--- config.mk ---
export PLATFORM = ihp-sg13g2
export DESIGN_NAME = fifo_ctrl
export DESIGN_NICKNAME = d
export VERILOG_FILES = /design/src/rtl/fifo_pkg.sv /design/src/rtl/fifo_wrap_ptr.sv /design/src/rtl/fifo_ctrl.sv
export SDC_FILE = /design/constraint.sdc
export NUM_CORES = 1
export LEC_CHECK = 0
export BUFFER_PORTS_ARGS = -buffer_cell sg13g2_buf_2
export CORE_MARGIN = 24
export CORE_UTILIZATION = 48
export CTS_CLUSTER_SIZE = 8
export DETAILED_ROUTE_END_ITERATION = 8
export PLACE_DENSITY_LB_ADDON = 0.12
export RECOVER_POWER = 50
export SETUP_SLACK_MARGIN = 0.05
export SYNTH_ARGS = -nofsm -noshare
export SYNTH_HDL_FRONTEND = slang
export SYNTH_SLANG_ARGS = --single-unit
--- constraint.sdc ---
create_clock -name clk -period 1.7 [get_ports clk]
set_clock_uncertainty 0.2 [all_clocks]
set_input_delay 0.085 -clock clk [delete_from_list [all_inputs] [get_ports clk]]
set_output_delay 0.085 -clock clk [all_outputs]
set_load 0.01 [all_outputs]
--- src/rtl/fifo_pkg.sv ---
// Shared defaults and sizing rules for the FIFO controller slice.
package fifo_pkg;

  localparam int DEF_DATA_WIDTH = 8;
  localparam int DEF_ADDR_WIDTH = 13;
  localparam int DEF_RAM_DEPTH  = 5000;

  // Occupancy needs one extra bit so that a completely full FIFO is representable.
  function automatic int count_width(input int addr_width);
    return addr_width + 1;
  endfunction

endpackage

--- src/rtl/fifo_wrap_ptr.sv ---
// Pointer register that counts 0..DEPTH-1 and wraps explicitly, so DEPTH need not be a power of two.
module fifo_wrap_ptr #(
  parameter int WIDTH = 13,
  parameter int DEPTH = 5000
) (
  input  logic             clk,
  input  logic             reset,
  input  logic             clear,
  input  logic             en,
  output logic [WIDTH-1:0] ptr
);

  localparam logic [WIDTH-1:0] LAST = WIDTH'(DEPTH - 1);
  localparam logic [WIDTH-1:0] ONE  = WIDTH'(1);

  logic [WIDTH-1:0] ptr_r;

  // Pointer register: clear beats advance, last entry wraps to zero.
  always_ff @(posedge clk or posedge reset) begin
    if (reset) begin
      ptr_r <= {WIDTH{1'b0}};
    end else if (clear) begin
      ptr_r <= {WIDTH{1'b0}};
    end else if (en) begin
      ptr_r <= (ptr_r == LAST) ? {WIDTH{1'b0}} : (ptr_r + ONE);
    end else begin
      ptr_r <= ptr_r;
    end
  end

  assign ptr = ptr_r;

endmodule

--- src/rtl/fifo_ctrl.sv ---
// First-word-fall-through FIFO controller driving an external dual-port RAM with asynchronous read.
// Optional sticky overflow/underflow outputs are enabled by defining FIFO_ERR_FLAGS_EN.
module fifo_ctrl
  import fifo_pkg::*;
#(
  parameter int DATA_WIDTH = DEF_DATA_WIDTH,
  parameter int ADDR_WIDTH = DEF_ADDR_WIDTH,
  parameter int RAM_DEPTH  = DEF_RAM_DEPTH
) (
  input  logic                                clk,
  input  logic                                reset,
  input  logic                                flush,
  input  logic                                wr_valid,
  output logic                                wr_ready,
  input  logic [DATA_WIDTH-1:0]               wr_data,
  output logic                                rd_valid,
  input  logic                                rd_ready,
  output logic [DATA_WIDTH-1:0]               rd_data,
  output logic [count_width(ADDR_WIDTH)-1:0]  count,
  output logic                                full,
  output logic                                empty,
`ifdef FIFO_ERR_FLAGS_EN
  output logic                                overflow,
  output logic                                underflow,
`endif
  output logic [ADDR_WIDTH-1:0]               ram_wr_addr,
  output logic [DATA_WIDTH-1:0]               ram_wr_data,
  output logic                                ram_we,
  output logic [ADDR_WIDTH-1:0]               ram_rd_addr,
  input  logic [DATA_WIDTH-1:0]               ram_rd_data
);

  localparam int CW = count_width(ADDR_WIDTH);
  localparam logic [CW-1:0] DEPTH_C = CW'(RAM_DEPTH);
  localparam logic [CW-1:0] ONE_C   = CW'(1);

  logic [CW-1:0]         count_r;
  logic [CW-1:0]         count_nxt_s;
  logic                  full_r;
  logic                  empty_r;
  logic                  push_s;
  logic                  pop_s;
  logic [ADDR_WIDTH-1:0] wr_ptr_s;
  logic [ADDR_WIDTH-1:0] rd_ptr_s;

  // Reset is folded in so the RAM never sees a write strobe while reset is held.
  assign wr_ready = ~full_r;
  assign rd_valid = ~empty_r;
  assign push_s   = wr_valid & ~full_r & ~flush & ~reset;
  assign pop_s    = rd_ready & ~empty_r & ~flush;

  fifo_wrap_ptr #(.WIDTH(ADDR_WIDTH), .DEPTH(RAM_DEPTH)) u_wr_ptr (
    .clk   (clk),
    .reset (reset),
    .clear (flush),
    .en    (push_s),
    .ptr   (wr_ptr_s)
  );

  fifo_wrap_ptr #(.WIDTH(ADDR_WIDTH), .DEPTH(RAM_DEPTH)) u_rd_ptr (
    .clk   (clk),
    .reset (reset),
    .clear (flush),
    .en    (pop_s),
    .ptr   (rd_ptr_s)
  );

  // Next occupancy; simultaneous push and pop leave it unchanged.
  always_comb begin
    count_nxt_s = count_r;
    if (flush) begin
      count_nxt_s = {CW{1'b0}};
    end else begin
      case ({push_s, pop_s})
        2'b10:   count_nxt_s = count_r + ONE_C;
        2'b01:   count_nxt_s = count_r - ONE_C;
        default: count_nxt_s = count_r;
      endcase
    end
  end

  // Occupancy and flags registered together so the flags always match count.
  always_ff @(posedge clk or posedge reset) begin
    if (reset) begin
      count_r <= {CW{1'b0}};
      full_r  <= 1'b0;
      empty_r <= 1'b1;
    end else begin
      count_r <= count_nxt_s;
      full_r  <= (count_nxt_s == DEPTH_C);
      empty_r <= (count_nxt_s == {CW{1'b0}});
    end
  end

`ifdef FIFO_ERR_FLAGS_EN
  logic overflow_r;
  logic underflow_r;

  // Sticky misuse flags, cleared only by reset or flush.
  always_ff @(posedge clk or posedge reset) begin
    if (reset) begin
      overflow_r  <= 1'b0;
      underflow_r <= 1'b0;
    end else if (flush) begin
      overflow_r  <= 1'b0;
      underflow_r <= 1'b0;
    end else begin
      overflow_r  <= overflow_r | (wr_valid & full_r);
      underflow_r <= underflow_r | (rd_ready & empty_r);
    end
  end

  assign overflow  = overflow_r;
  assign underflow = underflow_r;
`endif

  assign count       = count_r;
  assign full        = full_r;
  assign empty       = empty_r;
  assign ram_we      = push_s;
  assign ram_wr_addr = wr_ptr_s;
  assign ram_wr_data = wr_data;
  assign ram_rd_addr = rd_ptr_s;
  assign rd_data     = ram_rd_data;

endmodule

Word-level counts from Yosys, hierarchy flattened --
Index checks and enable logic that the tools add are counted.
Word-level totals: bits of input ports 21, register bits after elaboration 42, memory bits (writable) 0, ROM bits 0, latch bits 0, memories 0
Operators by class: div/mod/pow operators 0, reduce and logical (&&, ||, !) cells 3, order comparisons 0, $mul 0, equal/unequal tests 5, shifts and indexed selects 0, add/sub/neg operators 4, mux-type cells 8, bitwise gates (word level) 9
Operator list (number):
- 2-to-1 mux 13 bit | 6
- one-hot mux 14 bit (2 select lines) | 1
- adder 13 x 1 -> 13 bit, second input constant | 2
- equality test 13 bit, second input constant | 2
- adder 14 x 1 -> 14 bit, second input constant | 1
- equality test 14 x 13 -> 1 bit, second input constant | 1
- zero test 14 bit | 1
- 2-to-1 mux 14 bit | 1
- subtractor 14 x 1 -> 14 bit, second input constant | 1
- AND 1 bit | 5
- inverter 1 bit | 4
- nonzero test 2 bit | 2
- equality test 2 x 1 -> 1 bit, second input constant | 1
- equality test 2 bit, second input constant | 1

Depth between registers and ports, before layout --
Gate-level depths: netlist (run 1).
depth in word-level cells 8, mapped depth 8, gate-level depth less buffers 7

Modules after synthesis --
From an unflattened synthesis (run 1), not the netlist that was laid out.
Unflattened totals: cells, all modules 292, area total of the unflattened synthesis 4661.0 sq um
Modules (own cells, without submodules):
- fifo_wrap_ptr | seq. area each 636.9 sq um, instances 2, area an instance 1212.0 sq um, cells an instance 69
- fifo_ctrl | seq. area each 783.8 sq um, instances 1, area an instance 2236.9 sq um, cells an instance 154

Worst setup path after synthesis (run 1) --
Ideal clock, no wire load.
path kind flip-flop to flip-flop, from register count_r[0], in the netlist count[0], to register empty_r, in the netlist empty, period minus slack after synthesis 1.772 ns, buffers on the path 1, arrival 1.448 ns, cell stages (with the launch flop) 9, path slack -0.072 ns, cell sequence dfrbpq_1 buf_16 nor4_1 and2_1 nand4_1 a21oi_1 mux2_1 or4_1 or4_1
On the way: word-level cells in the longest chain between the ends 4
RTL lines:
- start: declaration | RTL line fifo_ctrl.sv:37 | logic [CW-1:0] count_r;
- start signal: assignment | RTL line fifo_ctrl.sv:85 | count_r <= {CW{1'b0}};
- start signal: assignment | RTL line fifo_ctrl.sv:89 | count_r <= count_nxt_s;
- subtractor 14 x 1 -> 14 bit or adder 14 x 1 -> 14 bit (tied branches) | RTL line fifo_ctrl.sv:76, fifo_ctrl.sv:75
- one-hot mux 14 bit (2 select lines) (*) | RTL line fifo_ctrl.sv:74 | case ({push_s, pop_s})
- 2-to-1 mux 14 bit (*) | RTL line fifo_ctrl.sv:71 | if (flush) begin
- named net count_nxt_s[12] | RTL line fifo_ctrl.sv:38 | logic [CW-1:0] count_nxt_s;
- zero test 14 bit (*) | RTL line fifo_ctrl.sv:91 | empty_r <= (count_nxt_s == {CW{1'b0}});
- end signal: assignment | RTL line fifo_ctrl.sv:91
- end: declaration | RTL line fifo_ctrl.sv:40 | logic empty_r;
Mark *: on every way through the listed nets, which the timed path passes. The rest lies on a longest branch. A chain may end at the register's enable or synchronous reset.

Worst setup path after layout (run 1) --
from register count_r[1], in the netlist count[1], to register empty_r, in the netlist empty
On the way: word-level cells in the longest chain between the ends 4
RTL lines (RTL line):
- subtractor 14 x 1 -> 14 bit or adder 14 x 1 -> 14 bit (tied branches) | fifo_ctrl.sv:76, fifo_ctrl.sv:75
- one-hot mux 14 bit (2 select lines) (*) | fifo_ctrl.sv:74
- 2-to-1 mux 14 bit (*) | fifo_ctrl.sv:71
- zero test 14 bit (*) | fifo_ctrl.sv:91
Every way passes the cells marked *; elsewhere a longest branch is shown, timed or not.

==> flow_metrics.tcl, run 1 <==
set metrics [dict create \
    status "complete, but fails checks" \
    violations "negative setup slack" \
    via_count 2543 \
    cp_cell_sequence "nor4_2 -> and2_2 -> buf_1 -> a22oi_1 -> mux2_1 -> nand4_1 -> or3_1 -> or4_1" \
    antenna_found_initial 0 \
    hold_viol_final 0 \
    leakage_nw 239 \
    r2r_cells 8 \
    yosysTopAreaCell "dfrbpq_1" \
    drv_fanout 0 \
    grt_setup_unrepaired "yes" \
    netlist_instances 305 \
    vias_per_cell 5.93 \
    slowest_delay_ns 0.20 \
    clkSinkCount 42 \
    drtAntennaViolNets 0 \
    grt_overflow 0 \
    wl_metal4_um 331 \
    final_common_cell "buf_1" \
    stdcell_count 429 \
    ys_seq_elements 42 \
    taps 0 \
    final_cell_mix "75 x buf_1, 42 x nor2_1, 42 x buf_2" \
    grt_max_degree 9 \
    postPlaceCellArea_mm2 0.00534 \
    place.gp.congestion 0.515 \
    drv_cap 0 \
    rows 25 \
    finalPower_mw 2.85 \
    post-place-ws_ns -0.0793 \
    crit_cells 8 \
    fin_ws_ns -0.0482 \
    port_buffers 49 \
    cpMaxStageDelayCell "dfrbpq_2" \
    yosysWarnings 1 \
    peakVddDrop_uv 6550 \
    power-per-cell-area_mw_per_mm2 487 \
    area_delta_synth_final_pct 26.1 \
    reg2reg_setup_slack_ns -0.05 \
    path_clk_slew_ns 0.05 \
    antenna_cells 0 \
    netlist.area_leader.share_pct 44.3 \
    clock_latency_ns 0.23 \
    hold_class "in -> async" \
    layout-drive-gt1-share_pct 15.9 \
    seq_area_frac_synth_pct 44.3 \
    synth.area.top_cells "dfrbpq_1 44%, nor2_1 6.7%, xor2_1 5.0%" \
    htree_levels 3 \
    initialDrtViolationCount 237 \
    placed_cells 388 \
    min_period_over_period_pct 103 \
    numCtsBuffers 9 \
    syn_area_mm2 0.00465 \
    dieArea_mm2 0.0214 \
    slew_headroom_pct 90.0 \
    crit_start "count[1]" \
    setup_violations 1 \
    grt_pass1_vias 2516 \
    fmax_mhz 572 \
    critPathLaunchType "flip-flop" \
    syn_nets 326 \
    core_area_mm2 0.00925 \
    avgSynthCellArea_um2 15.2 \
    metal2_length_mm 5.50 \
    stdcell_area_mm2 0.00586 \
    crit_arrival_ns 1.66 \
    crit-reg2reg-capture "empty" \
    critPathKind "reg -> reg" \
    clk_path_buf_depth 2 \
    gr-usage-all-layers_pct 7.04 \
    start_util_pct 50.2 \
    crit_family "simple AND/OR/NAND/NOR gates" \
    cts_root_buf "buf_4" \
    ios 82 \
    die_h_um 146 \
    dr_wl_metal3_mm 5.27 \
    worstPathRequired_ns 1.61 \
    maxSlewViolCount 0 \
    die_w_um 146 \
    wl_per_cell_um 25.9 \
    worstMarginPinSlew_ns 0.250 \
    grt_pass1_wl_mm 16.9 \
    endpoint "empty" \
    top_layer "Metal5" \
    cts_tree "built" \
    crit_path_end_kind "flip-flop" \
    dr.pass1.iters 4 \
    nets 446 \
    r2r_start "count[1]" \
    whs_ns 0.0503 \
    yosysUniqueCellTypes 30 \
    detailed_place_hpwl_mm 8.24 \
    crit_fanout 4 \
    drt-total-wl_mm 11.1 \
    drc 0 \
    path_buf_inv 1 \
    layout_min_cycle_time_ns 1.75 \
]
Yosys cell counts:
| cell type | n |
|---|---|
| a21o_1 | 3 |
| a21oi_1 | 12 |
| a21oi_2 | 1 |
| a221oi_1 | 2 |
| a22oi_1 | 5 |
| and2_1 | 14 |
| and3_1 | 2 |
| and4_1 | 1 |
| and4_2 | 1 |
| buf_1 | 24 |
| buf_16 | 1 |
| dfrbpq_1 | 42 |
| inv_1 | 12 |
| mux2_1 | 9 |
| nand2_1 | 17 |
| nand2b_1 | 8 |
| nand3_1 | 19 |
| nand3b_1 | 3 |
| nand4_1 | 12 |
| nor2_1 | 43 |
| nor2b_1 | 8 |
| nor3_1 | 7 |
| nor3_2 | 1 |
| nor4_1 | 11 |
| o21ai_1 | 13 |
| or2_1 | 3 |
| or3_1 | 2 |
| or4_1 | 5 |
| xnor2_1 | 8 |
| xor2_1 | 16 |
through the flow:
| stage | setup TNS, ns | utilization [%] |
|---|---|---|
| 5_1_grt | -0.243 | 63.3 |
| 6_report | -0.0482 | 63.3 |
| 2_1_floorplan | 0 | - |
| 3_5_place_dp | -0.0793 | 57.7 |
| 3_3_place_gp | -0.0662 | 57.7 |
| 4_1_cts | -0.0576 | 63.1 |
kinds of logic (layout without fill, tap and decap cells):
family                 after synthesis  after routing  share of synthesized area (%)
buffers and inverters               37            161                           6.13
AO/OA/AOI/OAI                       36             36                           7.81
XOR/XNOR                            24             24                           7.50
AND/OR/NAND/NOR                    157            157                           30.8
multiplexers                         9              9                           3.51
flip-flops                          42             42                           44.3
repair_timing:
action | 4_1_cts | 5_1_grt
cloned | 0 | 0
gates resized for setup | 8 | 4
setup buffers | 4 | 5
pin swaps | 4 | 7
endpoints found under the hold margin | 19 | 0
endpoints found under the setup margin | 3 | 4
hold buffers | 17 | 0
state kept, by name (all words and copies together), names as in the netlist:
register and cells:
count 14, u_wr_ptr.ptr 13, full 1, empty 1
u_rd_ptr.ptr 13
worst min-delay path by stage:
stage,slack [ns],cells after the start,endpoint,startpoint
floorplan,0.04,1,ram_wr_data[0],wr_data[0]
global placement,-0.03,0,ram_wr_data[6],wr_data[6]
detailed placement,-0.03,0,ram_wr_data[6],wr_data[6]
CTS,0.03,4,count[4],flush
global route,0.06,2,u_rd_ptr.ptr[0],reset
finish,0.05,2,count[3],reset
power by group:
part	total [mW]	switching, mW	internal, mW
logic	0.861	0.452	0.408
registers	1.55	0.0584	1.49
clock network	0.441	0.236	0.205
layer usage:
layer | global-route usage (%) | vias to the layer above
Metal5 | 0 | -
Metal4 | 0 | 2
Metal3 | 11.6 | 49
Metal2 | 17.2 | 1169
Metal1 | - | 1323
cell type report:
cell class / count / area [um^2]
Fill cell: 505 / 3390
Sequential cell: 42 / 2060
Multi-Input combinational cell: 226 / 2360
Inverter: 12 / 67.1
Clock inverter: 6 / 32.7
Timing Repair Buffer: 134 / 1200
Clock buffer: 9 / 131
Note: power is estimated with default switching activity, not from simulation.
==> run 2, diff against run 1 <==
--- a/config.mk
+++ b/config.mk
@@ -5,9 +5,10 @@
 export SDC_FILE = /design/constraint.sdc
 export NUM_CORES = 1
 export LEC_CHECK = 0
+export ABC_AREA = 1
 export BUFFER_PORTS_ARGS = -buffer_cell sg13g2_buf_2
 export CORE_MARGIN = 24
-export CORE_UTILIZATION = 48
+export CORE_UTILIZATION = 49
 export CTS_CLUSTER_SIZE = 8
 export DETAILED_ROUTE_END_ITERATION = 8
 export PLACE_DENSITY_LB_ADDON = 0.12
==> flow_metrics.tcl, run 2 <==
set metrics [dict create \
    grtUsagemetal2_pct 16.8 \
    dieArea_mm2 0.0216 \
    netlist.area_leader.share_pct 42.8 \
    clock_latency_ns 0.23 \
    hold_depth 4 \
    fmax_mhz 450 \
    layout-drive-gt1-share_pct 19.9 \
    final_cell_mix "110 x buf_1, 64 x inv_1, 44 x buf_2" \
    cp_cell_sequence "nand2_2 -> inv_4 -> nand3_1 -> buf_4 -> nor2_2 -> a21oi_2 -> o21ai_1 -> nand2_2 -> nand3_1 -> buf_1 -> nand3_1 -> nand2_2 -> nand3_1 -> nand2_2 -> nand2_2 -> nand2_2 -> nand3_1 -> nand2_1 -> nand2_1 -> nand3_1 -> nand2_2 -> nor2_1 -> nor2b_2" \
    hold_path_startpoint "rd_ready" \
    synth_xor_area_share_pct 4.83 \
    busiest_layer "Metal2" \
    r2r_start "empty" \
    synth_comb_area_leader "simple AND/OR/NAND/NOR gates" \
    avgSynthCellArea_um2 12.8 \
    cpMaxStageDelayCell "dfrbpq_2" \
    drtAntennaViolNets 0 \
    antenna_cells 0 \
    violations "negative setup slack" \
    finalPower_mw 2.36 \
    die_w_um 147 \
    hold_end "u_rd_ptr.ptr[0]" \
    crit_fanout 4 \
    grt_setup_unrepaired "yes" \
    grt_pass1_wl_mm 18.1 \
    gr-usage-all-layers_pct 7.27 \
    port_buffers 49 \
    grt_pass1_vias 2897 \
    largest_register_ffs 14 \
    htree_levels 3 \
    final_common_cell "buf_1" \
    critPathKind "reg -> reg" \
    clk_path_buf_depth 2 \
    core_area_mm2 0.00934 \
    area_delta_synth_final_pct 33.8 \
    synth.area.top_cells "dfrbpq_1 43%, nand2_1 8.6%, inv_1 7.8%" \
    place.gp.congestion 0.509 \
    synth_most_common_cell "inv_1" \
    setup_violations 11 \
    crit_path_end_kind "flip-flop" \
    maxSlewViolCount 0 \
    crit_path_frequent_cell "nand2_2" \
    detailed_place_hpwl_mm 8.12 \
    netlist_instances 376 \
    rows 25 \
    die_h_um 147 \
    fin_ws_ns -0.523 \
    start_util_pct 51.4 \
    crit_start "empty" \
    via_count 2902 \
    vias_per_cell 5.39 \
    stdcell_count 538 \
    fill_cells 517 \
    drv_fanout 0 \
    crit-reg2reg-capture "full" \
    min_period_over_period_pct 131 \
    peakVddDrop_uv 3580 \
    hold_class "in -> reg" \
    drt-total-wl_mm 11.6 \
    drv_cap 0 \
    synth-compound-area-share_pct 9.10 \
    ys_seq_elements 42 \
    synthFlopType "dfrbpq_1" \
    syn_area_mm2 0.00480 \
    clkSinkCount 42 \
    path_clk_slew_ns 0.05 \
    syn_nets 397 \
    seq_area_frac_synth_pct 42.8 \
    placed_cells 483 \
    grt_use_metal4_pct 0.0846 \
    power-per-cell-area_mw_per_mm2 367 \
    worstMarginPinSlew_ns 0.235 \
    synth_simple_gate_area_share_pct 30.7 \
    cts_root_buf "buf_4" \
    leakage_nw 210 \
    layout_min_cycle_time_ns 2.22 \
    yosysWarnings 1 \
    critPathLaunchType "flip-flop" \
    grt_max_degree 9 \
    cts_tree "built" \
    taps 0 \
    nets 555 \
    muxShareOfSynthArea_pct 0 \
    wl_per_cell_um 21.6 \
    grt_overflow 0 \
    status "complete, but fails checks" \
    final_util_pct 68.8 \
    drc 0 \
    dr.pass1.iters 4 \
    metal3_usage_pct 12.6 \
    slowest_delay_ns 0.20 \
    multi_input_area_mm2 0.00227 \
    numCtsBuffers 9 \
    reg2reg_setup_slack_ns -0.52 \
    hold_viol_final 0 \
    yosysUniqueCellTypes 29 \
    ios 82 \
    regArea_mm2 0.00206 \
    crit_arrival_ns 2.14 \
    yosys-top-cells-count "69 x inv_1, 57 x nand2_1, 42 x dfrbpq_1" \
    yosysTopAreaCell "dfrbpq_1" \
    stdcell_area_mm2 0.00643 \
    initialDrtViolationCount 297 \
    r2r_cells 23 \
    antenna_found_initial 0 \
    worstPathRequired_ns 1.62 \
    postPlaceCellArea_mm2 0.00567 \
    slew_headroom_pct 90.6 \
]
[run 2: cell count changes in the layout (fill, tap and decap cells not counted), sizes merged, moves of 8 or more]
cell | before | now
xor2 | 16 | 1
nor3 | 8 | 25
buf | 126 | 166
a21oi | 13 | 25
nand3 | 19 | 33
mux2 | 9 | 0
and2 | 14 | 1
nor4 | 11 | 1
nand4 | 12 | 4
inv | 18 | 76
nand2 | 17 | 61
[run 2: how the worst max path moves through the flow]
stage / to / slack, ns
after CTS: full / -0.45
after global routing: full / -0.75
after detailed placement: full / -0.54
final: full / -0.52
after floorplan: full / -0.35
after global placement: full / -0.44
[run 2: cell type report]
class | count | area share [%]
Clock buffer | 9 | 2.03
Clock inverter | 6 | 0.508
Inverter | 70 | 6.49
Multi-Input combinational cell | 238 | 35.2
Sequential cell | 42 | 32.1
Timing Repair Buffer | 173 | 23.6
[run 2: timing repair]
action                                 CTS  global route
gates resized for setup                 14            36
pin swaps                                5            22
gates cloned                             0             0
hold buffers                            16             0
setup endpoints to repair               15            22
endpoints found under the hold margin   16             0
setup buffers                            8            24
[run 2: cells by family after synthesis]
kind of cell	count (synthesis)
simple gates	175
flops	42
compound gates	47
buf+inv	96
xor+xnor	16
[run 2: per-layer routing]
layer	up-vias	wire, um	share of wire, %
Metal2	1290	5670	49
Metal1	1528	-	-
Metal4	2	447	3.8
Metal3	82	5510	47
Metal5	-	3	0.026
[run 2: per-stage QoR]
| step | hold WS, ns | worst slack [ns] | setup TNS [ns] |
|---|---|---|---|
| final | 0.0250 | -0.523 | -3.41 |
| after global placement | -0.0300 | -0.442 | -2.64 |
| after detailed placement | -0.0300 | -0.539 | -3.59 |
| after floorplan | 0.0369 | -0.350 | -1.57 |
| after CTS | 0.00916 | -0.450 | -2.57 |
| after global routing | 0.0322 | -0.749 | -5.75 |
[run 2: power by group]
group	switching [mW]	internal, mW
logic	0.273	0.219
clock network	0.242	0.205
registers	0.0267	1.40
total	0.542	1.82
[run 2: critical path, delay by kind of cell, from the launching register on]
kind,cells,cell delay (ns)
AO/OA/AOI/OAI,2,0.19
buffers and inverters,3,0.23
flip-flops,1,0.20
AND/OR/NAND/NOR,18,1.27
==> run 3, diff against run 2 <==
--- a/config.mk
+++ b/config.mk
@@ -11,7 +11,7 @@
 export CORE_UTILIZATION = 49
 export CTS_CLUSTER_SIZE = 8
 export DETAILED_ROUTE_END_ITERATION = 8
-export PLACE_DENSITY_LB_ADDON = 0.12
+export PLACE_DENSITY = 0.86
 export RECOVER_POWER = 50
 export SETUP_SLACK_MARGIN = 0.05
 export SYNTH_ARGS = -nofsm -noshare
==> flow_metrics.tcl, run 3 (synthesis gave the netlist of run 2 again) <==
set metrics [dict create \
    cts_tree "built" \
    detailed_place_hpwl_mm 8.47 \
    htree_levels 3 \
    drv_fanout 0 \
    crit_start "empty" \
    clock_latency_ns 0.23 \
    cts_root_buf "buf_4" \
    vias_per_cell 5.57 \
    clkSinkCount 42 \
    hold_path_startpoint "rd_ready" \
    crit-reg2reg-capture "full" \
    via_count 2967 \
    hold_viol_final 0 \
    crit_path_frequent_cell "nand3_1" \
    hold_end "u_rd_ptr.ptr[0]" \
    reg2reg_setup_slack_ns -0.56 \
    status "complete, but fails checks" \
    final_cell_mix "131 x buf_1, 67 x inv_1, 43 x nand2_1" \
    crit_path_end_kind "flip-flop" \
    antenna_found_initial 0 \
    hold_depth 4 \
    wl_per_cell_um 22.8 \
    critPathKind "reg -> reg" \
    finalPower_mw 2.35 \
    port_buffers 49 \
    die_w_um 147 \
    path_buf_inv 3 \
    crit_fanout 5 \
    layout_min_cycle_time_ns 2.26 \
    cpMaxStageDelayCell "dfrbpq_2" \
    clk_path_buf_depth 2 \
    fill_cells 493 \
    final_util_pct 67.7 \
    crit_arrival_ns 2.17 \
    final_common_cell "buf_1" \
    fmax_mhz 443 \
    grt_setup_unrepaired "yes" \
    dr.pass1.iters 4 \
    core_area_mm2 0.00934 \
    critPathLaunchType "flip-flop" \
    min_period_over_period_pct 133 \
    stdcell_area_mm2 0.00632 \
    drtAntennaViolNets 0 \
    crit_family "simple AND/OR/NAND/NOR gates" \
    fin_ws_ns -0.557 \
    grt_pass1_wl_mm 18.5 \
    setup_violations 10 \
    cp_cell_sequence "nand2_2 -> inv_4 -> nand3_1 -> buf_8 -> xnor2_1 -> o21ai_1 -> nand2_2 -> nand3_1 -> nand4_1 -> nand2_1 -> buf_1 -> xnor2_1 -> nand2_1 -> nand3_1 -> nor3_2 -> nand2_1 -> nor2_1 -> nand3_1 -> nor2_1 -> nor2b_2" \
    postPlaceCellArea_mm2 0.00564 \
    layout-drive-gt1-share_pct 13.7 \
    peakVddDrop_uv 2660 \
    antenna_cells 0 \
    drv_cap 0 \
    start_util_pct 51.4 \
    r2r_start "empty" \
    rows 25 \
    nets 550 \
    grt_pass1_vias 2877 \
    hold_class "in -> reg" \
    die_h_um 147 \
    power-per-cell-area_mw_per_mm2 371 \
    ios 82 \
    leakage_nw 220 \
    worstMarginPinSlew_ns 0.232 \
    slew_headroom_pct 90.8 \
    largest_register_ffs 14 \
    violations "negative setup slack" \
    taps 0 \
    numCtsBuffers 9 \
    drc 0 \
    grt_overflow 0 \
    worstPathRequired_ns 1.61 \
    slowest_delay_ns 0.20 \
    grt_max_degree 9 \
    place.gp.congestion 0.505 \
    path_clk_slew_ns 0.05 \
    maxSlewViolCount 0 \
    drt-total-wl_mm 12.2 \
    gr-usage-all-layers_pct 7.49 \
    initialDrtViolationCount 268 \
    area_delta_synth_final_pct 31.6 \
    dieArea_mm2 0.0216 \
    r2r_cells 20 \
]
run 3: worst max-delay path by stage:
stage            end  cells after the start  slack, ns
2_1_floorplan   full                     21      -0.35
3_3_place_gp    full                     22      -0.40
3_5_place_dp   empty                     24      -0.49
4_1_cts         full                     21      -0.51
5_1_grt         full                     20      -0.77
6_report        full                     20      -0.56
run 3: tightest hold or removal path: stages:
cell and delay, ns:
buf_2 0.07, nand2_2 0.05, buf_1 0.14, a21oi_1 0.09
run 3: where the power goes:
| part | internal, mW | total [mW] | switching [mW] |
|---|---|---|---|
| Sequential | 1.40 | 1.42 | 0.0278 |
| Clock | 0.205 | 0.444 | 0.239 |
| Combinational | 0.203 | 0.478 | 0.275 |
run 3: layout make-up:
cell class              count  area [um^2]  share of cell area, %
repair buffers            168         1430                   22.6
clock inverters             6         32.7                  0.517
multi-input cells         238         2260                   35.8
inverters                  70          405                   6.40
flip-flops and latches     42         2060                   32.6
clock buffers               9          131                   2.07
run 3: per-layer routing:
| layer | vias to the layer above | wire [um] | track usage [%] |
|---|---|---|---|
| Metal1 | 1527 | - | - |
| Metal2 | 1333 | 6440 | 20.1 |
| Metal3 | 105 | 5020 | 10.8 |
| Metal4 | 2 | 698 | 0.0846 |
| Metal5 | - | 13 | 0 |
run 3: timing repair:
| action | in CTS | in global routing |
|---|---|---|
| setup buffers | 11 | 18 |
| endpoints found under the hold margin | 20 | 0 |
| hold buffers | 18 | 0 |
| setup endpoints to repair | 14 | 21 |
| resized for setup | 11 | 25 |
| pin swaps | 9 | 29 |
run 3: stage by stage:
step | setup TNS (ns) | instances | hold slack [ns] | setup slack [ns]
2_1_floorplan | -1.57 | 376 | 0.0369 | -0.350
3_3_place_gp | -2.18 | 476 | -0.0300 | -0.404
3_5_place_dp | -2.99 | 476 | -0.0300 | -0.489
4_1_cts | -3.22 | 519 | 0.0258 | -0.511
5_1_grt | -5.84 | 533 | 0.0443 | -0.770
6_report | -3.57 | 533 | 0.0458 | -0.557
